File: config.mk
export PLATFORM = asap7
export DESIGN_NAME = approximate_multiplier_ext
export DESIGN_NICKNAME = d
export VERILOG_FILES = /design/src/rtl/approximate_multiplier_ext.sv
export SDC_FILE = /design/constraint.sdc
export NUM_CORES = 1
export LEC_CHECK = 0
export BUFFER_PORTS_ARGS = -buffer_cell BUFx2_ASAP7_75t_R
export CORE_ASPECT_RATIO = 2
export CORE_MARGIN = 2
export CORE_UTILIZATION = 30
export CORNER = BC
export DETAILED_ROUTE_END_ITERATION = 6
export SKIP_CTS_REPAIR_TIMING = 1
export SLEW_MARGIN = 20
export SYNTH_ARGS = -nofsm -noshare
export SYNTH_HDL_FRONTEND = slang
export SYNTH_SLANG_ARGS = --single-unit
File: constraint.sdc
# times in ps, capacitances in fF
create_clock -name clk -period 440 [get_ports clk]
set_input_delay 66 -clock clk [delete_from_list [all_inputs] [get_ports clk]]
set_output_delay 66 -clock clk [all_outputs]
set_load 2 [all_outputs]
File: src/rtl/approximate_multiplier_ext.sv
// approximate_multiplier_ext: sequential approximate multiplier that keeps n_effective significant bits per operand
module approximate_multiplier_ext #(
    parameter int n_input = 16,
    parameter int n_effective = 8,
    localparam int SW = $clog2(2*n_input+1)
) (
    input  logic                     clk,
    input  logic                     rst,
    input  logic                     Start,
    input  logic                     signed_mode,
    input  logic                     round_mode,
    input  logic [n_input-1:0]       pin1,
    input  logic [n_input-1:0]       pin2,
    output logic                     Busy,
    output logic                     Done,
    output logic [2*n_effective-1:0] pout,
    output logic [SW-1:0]            pshift,
    output logic                     psign
);
    localparam int NE = n_effective;
    localparam int PW = 2*n_effective;
    localparam int CW = $clog2(n_effective+1);
    localparam logic [n_input:0] LIM = (n_input+1)'(1) << n_effective;
    localparam logic [n_input-1:0] HALF = n_input'(1) << (n_effective-1);
    localparam logic [2:0] IDLE = 3'd0, NORM = 3'd1, ROUND = 3'd2, MULT = 3'd3, FIN = 3'd4;

    logic [2:0]         state_q, state_d;
    logic [n_input-1:0] a_q, a_d, b_q, b_d;
    logic [SW-1:0]      k1_q, k1_d, k2_q, k2_d, pshift_q, pshift_d;
    logic               r1_q, r1_d, r2_q, r2_d, rm_q, rm_d, sg_q, sg_d, psign_q, psign_d;
    logic [PW-1:0]      acc_q, acc_d, pout_q, pout_d;
    logic [CW-1:0]      cnt_q, cnt_d;

    logic               need1, need2;
    logic [n_input:0]   inc1, inc2;
    logic [n_input-1:0] mag1, mag2;
    logic [PW-1:0]      a_ext, acc_n;

    assign need1 = {1'b0, a_q} >= LIM;
    assign need2 = {1'b0, b_q} >= LIM;
    assign inc1  = {1'b0, a_q} + (n_input+1)'(1);
    assign inc2  = {1'b0, b_q} + (n_input+1)'(1);
    // Two's complement magnitude; the most negative value maps to 2^(n_input-1) unchanged
    assign mag1  = (signed_mode && pin1[n_input-1]) ? -pin1 : pin1;
    assign mag2  = (signed_mode && pin2[n_input-1]) ? -pin2 : pin2;
    assign a_ext = {{NE{1'b0}}, a_q[NE-1:0]} << cnt_q;
    assign acc_n = acc_q + (b_q[0] ? a_ext : '0);

    // Next-state logic: capture, normalise, round, shift-add multiply, publish
    always_comb begin
        state_d  = state_q;
        a_d      = a_q;
        b_d      = b_q;
        k1_d     = k1_q;
        k2_d     = k2_q;
        r1_d     = r1_q;
        r2_d     = r2_q;
        rm_d     = rm_q;
        sg_d     = sg_q;
        acc_d    = acc_q;
        cnt_d    = cnt_q;
        pout_d   = pout_q;
        pshift_d = pshift_q;
        psign_d  = psign_q;
        case (state_q)
            IDLE: if (Start) begin
                a_d     = mag1;
                b_d     = mag2;
                sg_d    = signed_mode & (pin1[n_input-1] ^ pin2[n_input-1]);
                rm_d    = round_mode;
                k1_d    = '0;
                k2_d    = '0;
                r1_d    = 1'b0;
                r2_d    = 1'b0;
                state_d = NORM;
            end
            NORM: begin
                if (need1) begin
                    a_d  = a_q >> 1;
                    k1_d = k1_q + SW'(1);
                    r1_d = a_q[0];
                end
                if (need2) begin
                    b_d  = b_q >> 1;
                    k2_d = k2_q + SW'(1);
                    r2_d = b_q[0];
                end
                state_d = (!need1 && !need2) ? ROUND : NORM;
            end
            ROUND: begin
                if (rm_q && r1_q) begin
                    a_d  = (inc1 == LIM) ? HALF : inc1[n_input-1:0];
                    k1_d = (inc1 == LIM) ? k1_q + SW'(1) : k1_q;
                end
                if (rm_q && r2_q) begin
                    b_d  = (inc2 == LIM) ? HALF : inc2[n_input-1:0];
                    k2_d = (inc2 == LIM) ? k2_q + SW'(1) : k2_q;
                end
                acc_d   = '0;
                cnt_d   = '0;
                state_d = MULT;
            end
            MULT: begin
                acc_d = acc_n;
                b_d   = b_q >> 1;
                cnt_d = cnt_q + CW'(1);
                if (cnt_q == CW'(NE-1)) begin
                    pout_d   = acc_n;
                    pshift_d = k1_q + k2_q;
                    psign_d  = sg_q && (acc_n != '0);
                    state_d  = FIN;
                end
            end
            default: state_d = IDLE;
        endcase
    end

    // State registers with asynchronous clear
    always_ff @(posedge clk or posedge rst) begin
        if (rst) begin
            state_q  <= IDLE;
            a_q      <= '0;
            b_q      <= '0;
            k1_q     <= '0;
            k2_q     <= '0;
            r1_q     <= 1'b0;
            r2_q     <= 1'b0;
            rm_q     <= 1'b0;
            sg_q     <= 1'b0;
            acc_q    <= '0;
            cnt_q    <= '0;
            pout_q   <= '0;
            pshift_q <= '0;
            psign_q  <= 1'b0;
        end else begin
            state_q  <= state_d;
            a_q      <= a_d;
            b_q      <= b_d;
            k1_q     <= k1_d;
            k2_q     <= k2_d;
            r1_q     <= r1_d;
            r2_q     <= r2_d;
            rm_q     <= rm_d;
            sg_q     <= sg_d;
            acc_q    <= acc_d;
            cnt_q    <= cnt_d;
            pout_q   <= pout_d;
            pshift_q <= pshift_d;
            psign_q  <= psign_d;
        end
    end

    assign Busy   = state_q != IDLE;
    assign Done   = state_q == FIN;
    assign pout   = pout_q;
    assign pshift = pshift_q;
    assign psign  = psign_q;
endmodule

======== Word level (Yosys, flattened, before mapping) ========
Cells that the tools add are included.
storage, ports and cells
  bits in registers ....................... 94
  bits in latches ......................... 0
  bits in writable memories ............... 0
  ROM bits ................................ 0
  bits of input ports ..................... 37
  output and inout bits ................... 25
  memories ................................ 0
cells by class
  $add $sub $neg .......................... 9
  $mul .................................... 0
  div/mod/pow operators ................... 0
  magnitude comparators ................... 2
  eq/ne operators ......................... 15
  shifts and indexed selects .............. 1
  mux-type cells .......................... 33
  bitwise gates (word level) .............. 2
  reduce and logical (&&, ||, !) cells .... 24
operators with widths
  cell                     count
  $mux W16                 11
  $pmux W16 S4             1
  $pmux W16 S3             1
  $mux W6                  7
  $pmux W6 S3              2
  $add A16 B1 Y17 const B  2
  $eq A17 B9 Y1 const B    2
  $ge A16 B9 Y1 const B    2
  $neg A16 Y16             2
  $pmux W16 S2             1
  $add A16 B16 Y16         1
  $ne A2 B2 Y1 const B     8
  $reduce_bool A16 Y1      1
  $shl A8 B4 Y16           1
  $add A6 B1 Y6 const B    2
  $pmux W3 S4              1
  $reduce_and A5 Y1        2
  $pmux W4 S2              1
  $reduce_and A4 Y1        2
  $add A6 B6 Y6            1
  $eq A3 B2 Y1 const B     2
  $logic_and A1 B1 Y1      6
  $mux W3                  2
  $reduce_and A2 Y1        3
  15 further kinds         22

======== Depth between registers and ports, before layout ========
Gate-level depths: netlist (run 1).
  word-level depth ........................ 5
  depth in mapped cells ................... 13
  depth with buffers taken out ............ 11

======== Worst setup path after synthesis (run 1) ========
Ideal clock, no wire load.
  path type ............................... register to register
  start ................................... register b_q[1]
  end ..................................... register k2_q[2]
  data arrival time ....................... 346.6 ps
  required time ........................... 425.1 ps
  slack ................................... 78.5 ps
  cell stages (with the launch flop) ...... 12
  cell sequence ........................... DFFASRHQNx1 > OR5x1 > OR5x1 > OR5x1 > OR3x2 > OA21x2 > OR3x1 > NAND2x1 > OA211x2 > NAND2x2 > OR4x1 > NAND2x1
between the ends
  word-level cells in the longest chain between the ends .. 4
  elaborated cells on any way between the ends .. 6
ends and longest elaborated chain
  what                                    line  source
  start: declaration                      28    logic [n_input-1:0] a_q, a_d, b_q, b_d;
  start signal: assignment                123   b_q <= '0;
  start signal: assignment                138   b_q <= b_d;
  $add A16 B1 Y17                         42    assign inc2 = {1'b0, b_q} + (n_input+1)'(1);
  $eq A17 B9 Y1                           97    k2_d = (inc2 == LIM) ? k2_q + SW'(1) : k2_q;
  $ne A2 B2 Y1 (no source line)           --
  $reduce_and A5 Y1 (no source line) (*)  --
  end signal: assignment                  140   k2_q <= k2_d;
  end: declaration                        29    logic [SW-1:0] k1_q, k1_d, k2_q, k2_d, pshift_q, pshift_d;
Every way passes the cells marked *; elsewhere a longest branch is shown, timed or not.
A chain may end at the register's enable or synchronous reset.

======== Worst setup path after layout (run 1) ========
Ends and elaborated chain as after synthesis.

==> results of run 1 <==
worst min path at each step:
| stage | slack [ps] | endpoint | from |
|---|---|---|---|
| after detailed placement | 41 | sg_q | sg_q |
| after global placement | 42 | sg_q | sg_q |
| after floorplan | 38 | sg_q | sg_q |
| after global routing | 42 | rm_q | round_mode |
| final | 42 | sg_q | sg_q |
| after CTS | 41 | rm_q | round_mode |
metrics by stage:
step	util (%)	area [um^2]	total power [mW]	hold WS, ps	setup WS, ps
final	34.20	130.2	2.444	41.81	52.14
after global routing	34.20	130.2	2.532	41.73	43.51
after CTS	34.20	130.2	2.448	41.04	54.77
after detailed placement	33.52	127.6	2.182	41.26	56.54
after global placement	33.52	127.6	2.173	41.69	60.03
after floorplan	-	119.8	2.032	38.14	78.52
metal layers:
metal / up-vias / track usage [%] / share of wire (%)
M2: 4917 / 10.91 / 37
M6: 0 / 0 / 0
M5: 0 / 1.773 / 2.8
M1: 3279 / - / -
M3: 378 / 12.95 / 55
M4: 39 / 1.192 / 5.6
M7: - / 0 / 0
flip-flops by register name (all words and copies together), names as in the netlist, 3 cells and up:
register and flops:
pout 16, k1_q 6, k2_q 6, b_q 16
state_q 3, a_q 16, pshift 6, cnt_q 4
acc_q 16
cell families after synthesis:
| logic type | Yosys count | share of synthesized area [%] |
|---|---|---|
| compound gates | 294 | 29.08 |
| simple gates | 281 | 22.09 |
| buf+inv | 126 | 6.186 |
| flops | 94 | 30.79 |
| xor+xnor | 72 | 9.979 |
| fa+ha+maj | 14 | 1.839 |
| other cells | 1 | 0.03780 |
cells in the final DEF (no fill, tap or decap), types with 28 or more instances in the layout:
cell type	Yosys	layout
DFFASRHQNx1	94	94
OR3x1	44	44
INVx1	71	70
XNOR2x2	55	55
BUFx2	52	61
AOI21x1	28	28
AO21x1	83	83
TIEHIx1	1	94
AND2x2	58	58
OA21x2	59	59
NAND2x1	58	58
AND3x1	35	35
OA211x2	33	33
report_power, final:
group	internal (mW)	switching, mW	leakage [nW]
clock network	0.140	0.126	2.29
logic	0.774	0.784	61.1
registers	0.436	0.183	10.2
total	1.35	1.09	73.6
critical path, stage by stage, from the launching register on:
cell         delay (ps)
DFFASRHQNx1          59
OR5x1                45
OR5x1                51
OR5x1                45
OR3x2                32
OA21x2               19
OR3x1                23
NAND2x1              11
OA211x2              32
NAND2x2              15
OR4x1                30
NAND2x1               9
layout make-up:
cell class,instances,area (um^2)
inverters,73,3.237
clock inverters,4,0.3937
repair buffers,75,5.788
tie cells,94,4.112
flip-flops and latches,94,35.63
well taps,204,5.949
fillers,1905,250.5
multi-input cells,661,72.89
clock buffers,12,2.216
==> impl_metrics.toml, run 1 <==
[synth]
synthFlopType = "DFFASRHQNx1"
avgSynthCellArea_um2 = 0.1312
synth_top_area_cell = "DFFASRHQNx1"
synth-async-reset-ratio_pct = 100.0
ys_seq_area_share_pct = 30.79
yosys_warnings = 1
netlist_top_cells_area = "DFFASRHQNx1, XNOR2x2, AO21x1"
synthDominantCellAreaShare_pct = 30.79
yosysMostFrequentCell = "DFFASRHQNx1"
ys_seq_elements = 94
postSynthCellCount = 882
netlist_area_um2 = 115.7
synth_commonest_cells = "DFFASRHQNx1, AO21x1, INVx1"
synth_cell_types = 43

[die]
die_w_um = 17.89
coreArea_um2 = 380.7
rows = 102
dieArea_um2 = 568.3
ios = 62
start_util_pct = 30.40
die_h_um = 31.77

[placed_design]
dp_cells = 1201
dp_hpwl_um = 2102
finalWeightedCongestion = 0.5687
port_buffers = 61

[worst_setup_path]
crit_path_start = "b_q[1]"
crit_path_end_kind = "flip-flop"
crit_end = "k2_q[2]"
cp-start-kind = "flip-flop"
required_ps = 471
ff2ff_setup_slack_ps = 52
path_class = "reg2reg"
cp_max_fo = 6
r2r_start = "b_q[1]"
reg2reg_to = "k2_q[2]"
worst_ep_arrival_time_ps = 419
reg2reg_depth = 11

[routing]
drt-total-wl_um = 2677
drc_errors = 0
drt_pass1_iterations = 4
m4_length_um = 151
dr.first_iter.drc_count = 207
wl_m2_um = 978
via_per_inst = 7.077
wl_per_cell_um = 2.200
ant_nets = 0
wl_m3_um = 1471
vias = 8613

[clock_tree]
clockBufferDepth = 2
cts_inserted_buffers = 9
cts_root_buf = "BUFx8"
insertion_delay_ps = 44
cts_sinks = 94
cts.reportedPaths.clkPinSlew_ps = 15
cts_tree = "done"
htreeDepth = 3

[finish]
fin_nets = 1049
syn_to_final_growth_pct = 12.52
instances_no_fill = 1217
antenna_cells = 0
drive_gt1_share_pct = 37.71

[timing]
tns_ps = 0
timing.fmax_ghz = 2.578
rsz0062_at_grt = "no"
final-hold-violation-count = 0
setup_viol = 0
period_share_pct = 88.15
worst_slew_pin_slew_ps = 139.9
relSlewSlack_pct = 56.27
post-route-min-period_ps = 387.9
drv_slew = 0
fin_worst_skew_ps = 3.012

[worst_hold_path]
hold_depth = 1
hold_path_class = "reg2reg"

[run]
drv_cap = 0

[global_route]
grt_max_degree = 61
grt_usage_pct = 5.593
grt_pass1_wl_um = 4108
grt.overflow.total = 0
grt_pass1_vias = 7737

[pwr]
power_leakage_nw = 73.62
irDropWorstVdd_v = 0.003622
cellPowerDensity_nw_per_um2 = 18770

[status]
status = "completed"
Note: power is estimated with default switching activity, not from simulation.
==> inputs of run 2 (changes only) <==
- RECOVER_POWER: default -> 25
==> run 2 against run 1 <==
Final cell count unchanged. Core utilization about the same. Final area about the same. Clock-buffer cell count unchanged. Die area unchanged. Maximum frequency down 0.24%. Clock power about the same. Via count down 0.44%. Critical endpoint unchanged. Highest routed layer unchanged.
==> impl_metrics.toml, run 2 (synthesized netlist as in run 1, its figures left out) <==
[finish]
final_cell_mix = "DFFASRHQNx1, TIEHIx1, AO21x1, INVx1, BUFx2"
utilization_pct = 34.18
n_fill_cell = 1906
drive_gt1_share_pct = 37.61
syn_to_final_growth_pct = 12.45
antenna_cells = 0
final_area_um2 = 130.1
fin_nets = 1049
instances_no_fill = 1217

[worst_setup_path]
cp-start-kind = "flip-flop"
path_class = "reg2reg"
reg2reg_depth = 11
crit_path_end_kind = "flip-flop"
worst_ep_arrival_time_ps = 420
ff2ff_setup_slack_ps = 51
required_ps = 471
cp_max_fo = 6

[placed_design]
port_buffers = 61
finalWeightedCongestion = 0.5687
place_area_um2 = 127.6
dp_cells = 1201
dp_hpwl_um = 2102

[timing]
fin_worst_skew_ps = 3.188
rsz0062_at_grt = "no"
whs_ps = 41.74
period_share_pct = 88.36
tns_ps = 0
post-route-min-period_ps = 388.8
relSlewSlack_pct = 26.08
timing.fmax_ghz = 2.572
final-hold-violation-count = 0
worst_slew_pin_slew_ps = 236.5
setup_viol = 0
drv_slew = 0

[die]
start_util_pct = 30.40
dieArea_um2 = 568.3
coreArea_um2 = 380.7
die_h_um = 31.77
rows = 102
ios = 62
die_w_um = 17.89

[global_route]
grt_max_degree = 61
grt.overflow.total = 0
grt_pass1_vias = 7737
grt_usage_pct = 5.593
grt_pass1_wl_um = 4108

[clock_tree]
cts_tree = "done"
cts_root_buf = "BUFx8"
insertion_delay_ps = 45
clockBufferDepth = 2
cts_sinks = 94
htreeDepth = 3
cts.reportedPaths.clkPinSlew_ps = 15
cts_inserted_buffers = 9

[routing]
ant_nets = 0
via_per_inst = 7.046
drt_pass1_iterations = 4
drc_errors = 0
drt-total-wl_um = 2679
dr.first_iter.drc_count = 196
vias = 8575
wl_per_cell_um = 2.201

[worst_hold_path]
hold_path_class = "reg2reg"
hold_depth = 1

[pwr]
cellPowerDensity_nw_per_um2 = 18780
irDropWorstVdd_v = 0.003623
power_leakage_nw = 73.51

[run]
drv_cap = 0

[status]
status = "completed"
-- run 2: cell types whose count changed in the layout (fill, tap and decap cells not counted) --
cell | previous run | this run
BUFx2 | 61 | 62
BUFx6f | 2 | 1
INVx1 | 70 | 71
INVx2 | 3 | 2
-- run 2: cell type report --
class                      count  area [um^2]  area share, %
timing repair buffer          75        5.715          4.392
tie                           94        4.112          3.160
inverter                      73        3.222          2.476
multi-input combinational    661        72.89          56.01
sequential                    94        35.63          27.38
clock inverter                 4       0.3937         0.3025
clock buffer                  12        2.216          1.703
tap                          204        5.949          4.571
-- run 2: final timing paths --
| check | startpoint | endpoint |
|---|---|---|
| min in group asynchronous | rst | pshift[3] |
| max reg2reg | b_q[1] | k2_q[2] |
| min reg2reg | sg_q | sg_q |
| max in group asynchronous | rst | b_q[9] |
| min | sg_q | sg_q |
| max | b_q[1] | k2_q[2] |
-- run 2: worst max-delay path: stages (launching register included) --
cell and delay (ps):
DFFASRHQNx1 59, OR5x1 46, OR5x1 51, OR5x1 45, OR3x2 32, OA21x2 19
OR3x1 23, NAND2x1 11, OA211x2 32, NAND2x2 15, OR4x1 30, NAND2x1 9
-- run 2: per-stage QoR --
stage | setup WS (ps) | power, mW
2_1_floorplan | 78.52 | 2.032
3_3_place_gp | 60.03 | 2.173
3_5_place_dp | 56.54 | 2.182
4_1_cts | 54.77 | 2.448
5_1_grt | 43.51 | 2.532
6_report | 51.22 | 2.444
-- run 2: power by group --
| part | internal, mW | leakage, nW | total, mW | switching, mW |
|---|---|---|---|---|
| clock | 0.140 | 2.29 | 0.266 | 0.126 |
| sequential | 0.436 | 10.2 | 0.619 | 0.183 |
| combinational | 0.774 | 61.0 | 1.56 | 0.785 |
-- run 2: routing by layer --
| layer | track usage, % | routed length [um] | vias to the layer above |
|---|---|---|---|
| M7 | 0 | 0 | - |
| M6 | 0 | 0 | 0 |
| M5 | 1.773 | 69 | 0 |
| M4 | 1.192 | 148 | 34 |
| M3 | 12.95 | 1486 | 371 |
| M2 | 10.91 | 975 | 4891 |
| M1 | - | - | 3279 |
==> inputs of run 3 (changes only) <==
- ABC_AREA: default -> 1
- MAX_ROUTING_LAYER: default -> M5
==> run 3 against run 2 <==
Combinational power is 3% higher. Final cell count is 19% higher. Die area is 11% higher. Core utilization hardly changed. Sequential power is 6.1% lower. Clock-buffer cell count is 3 lower. Non-clock buffer count is 1 higher. Worst setup slack better by 30 ps. Final area is 12% higher. Critical path depth is 8 higher. Area after synthesis is 13% higher. Clock skew is 0.55 ps higher. Critical endpoint is now psign. Highest routed layer unchanged.
==> impl_metrics.toml, run 3 <==
[status]
status = "completed"

[routing]
drt-total-wl_um = 3332
vias = 9760
drc_errors = 0
drt_pass1_iterations = 4
dr.first_iter.drc_count = 158
wl_per_cell_um = 2.293
via_per_inst = 6.717
ant_nets = 0

[worst_setup_path]
path_class = "reg2reg"
required_ps = 472
crit_path_end_kind = "flip-flop"
worst_ep_arrival_time_ps = 391
cp_max_fo = 12
cp-start-kind = "flip-flop"

[clock_tree]
cts_root_buf = "BUFx8"
cts.reportedPaths.clkPinSlew_ps = 16
cts_inserted_buffers = 9
clockBufferDepth = 2
cts_sinks = 94
htreeDepth = 3
insertion_delay_ps = 45
cts_tree = "done"

[synth]
ys_seq_area_share_pct = 27.22
yosysMostFrequentCell = "INVx1"
yosys_warnings = 1
synthDominantCellAreaShare_pct = 27.22
synth_commonest_cells = "INVx1, NOR2x1, DFFASRHQNx1"
ys_seq_elements = 94
synth_cell_types = 45
synth-async-reset-ratio_pct = 100.0
netlist_top_cells_area = "DFFASRHQNx1, OAI21x1, NOR2x1"
postSynthCellCount = 1091
synth_top_area_cell = "DFFASRHQNx1"
netlist_area_um2 = 130.9
avgSynthCellArea_um2 = 0.1200
synthFlopType = "DFFASRHQNx1"

[die]
ios = 62
rows = 108
start_util_pct = 30.57
dieArea_um2 = 629.6
die_w_um = 18.77
die_h_um = 33.54
coreArea_um2 = 428.3

[timing]
relSlewSlack_pct = 5.325
timing.fmax_ghz = 2.785
period_share_pct = 81.62
worst_slew_pin_slew_ps = 303.0
post-route-min-period_ps = 359.1
setup_viol = 0
fin_worst_skew_ps = 3.734
final-hold-violation-count = 0
tns_ps = 0
drv_slew = 0
rsz0062_at_grt = "no"

[global_route]
grt.overflow.total = 0
grt_max_degree = 46
grt_usage_pct = 8.433
grt_pass1_vias = 9427
grt_pass1_wl_um = 5085

[pwr]
internal-power_mw = 1.178
cellPowerDensity_nw_per_um2 = 16600
power_frac_seq_pct = 23.9
p_sw_mw = 1.250
irDropWorstVdd_v = 0.003842
power_leakage_nw = 77.46
sw_frac_of_total_pct = 51.49
pwr-share-comb_pct = 65.9
p_clk_share_pct = 10.2

[finish]
drive_gt1_share_pct = 20.78
final_area_um2 = 146.3
final_cell_mix = "INVx1, NOR2x1, DFFASRHQNx1, TIEHIx1, OAI21x1"
n_fill_cell = 2135
register_area_um2 = 35.63
antenna_cells = 0
utilization_pct = 34.15
multiInputGateArea_um2 = 82.89
fin_nets = 1273
syn_to_final_growth_pct = 11.73
final_common_cell = "INVx1"

[placed_design]
port_buffers = 61
place_area_um2 = 143.4
dp_hpwl_um = 2766
finalWeightedCongestion = 0.6296

[run]
drv_cap = 0

[worst_hold_path]
hold_path_class = "in2reg"
-- run 3: changes by cell type after synthesis, sizes merged, moves of 37 or more --
cell,previous run,this run
OAI21,27,93
NAND2,59,101
NOR2,26,129
OR3,45,1
AOI21,28,65
INV,73,192
XNOR2,55,3
-- run 3: worst max-delay path, cell delays in order, from the launching register on --
cell	delay, ps
DFFASRHQNx1	55
BUFx3	33
NOR2x1	22
INVx1	11
NAND2x1	8
OAI21x1	16
NOR2x1	21
INVx2	15
NAND3x1	15
NAND2x2	17
NOR2x1	21
NAND2x2	19
NOR2x1	13
NOR2x1	11
NAND3x1	8
NAND2x1	13
NOR2x1	10
NAND2x1	12
OAI21x1	11
NAND2x2	9
-- run 3: final cells by class --
class	instances	area share, %
Clock buffer	9	1.077
Clock inverter	7	0.9470
Inverter	192	5.861
Multi-Input combinational cell	765	56.67
Sequential cell	94	24.36
Tap cell	216	4.306
Tie cell	94	2.811
Timing Repair Buffer	76	3.967
-- run 3: worst paths after layout --
kind | from | end | slack (ps) | depth (start not counted)
hold reg to reg | sg_q | sg_q | 42 | 1
min in group asynchronous | rst | pout[8] | 93 | 2
setup reg to reg | cnt_q[0] | psign | 81 | 19
hold / removal | round_mode | rm_q | 34 | 2
setup / recovery | cnt_q[0] | psign | 81 | 19
max in group asynchronous | rst | a_q[2] | 214 | 3
-- run 3: through the flow --
step | hold WS [ps] | setup slack [ps] | power [mW] | cells
after floorplan | 38.17 | 125.6 | 2.036 | 1184
after global placement | 40.34 | 91.40 | 2.175 | 1437
after detailed placement | 41.07 | 86.45 | 2.184 | 1437
after CTS | 31.73 | 83.85 | 2.433 | 1453
after global routing | 33.08 | 68.04 | 2.518 | 1453
final | 34.05 | 80.88 | 2.428 | 1453
-- run 3: power by group through the flow --
stage / logic, mW / clock network (mW) / registers, mW
6_report: 1.60 / 0.247 / 0.581
4_1_cts: 1.60 / 0.251 / 0.581
3_3_place_gp: 1.59 / 0 / 0.587
2_1_floorplan: 1.50 / 0 / 0.539
3_5_place_dp: 1.60 / 0 / 0.588
5_1_grt: 1.67 / 0.259 / 0.591
-- run 3: cells by family after synthesis --
family | synth area share [%]
adder cells (fa/ha/maj) | 0.6237
flip-flops | 27.22
AO/OA/AOI/OAI | 29.00
other | 0.03341
AND/OR/NAND/NOR | 28.64
XOR/XNOR | 5.045
buffers and inverters | 9.433
-- run 3: routing by layer --
metal	vias to the layer above	track usage [%]	wire, um	part of all wire, %
M1	3804	-	-	-
M2	5541	10.49	978	29
M3	341	16.68	2051	62
M4	74	1.103	140	4.2
M5	0	2.412	161	4.8
M6	0	-	0	0
M7	-	-	0	0
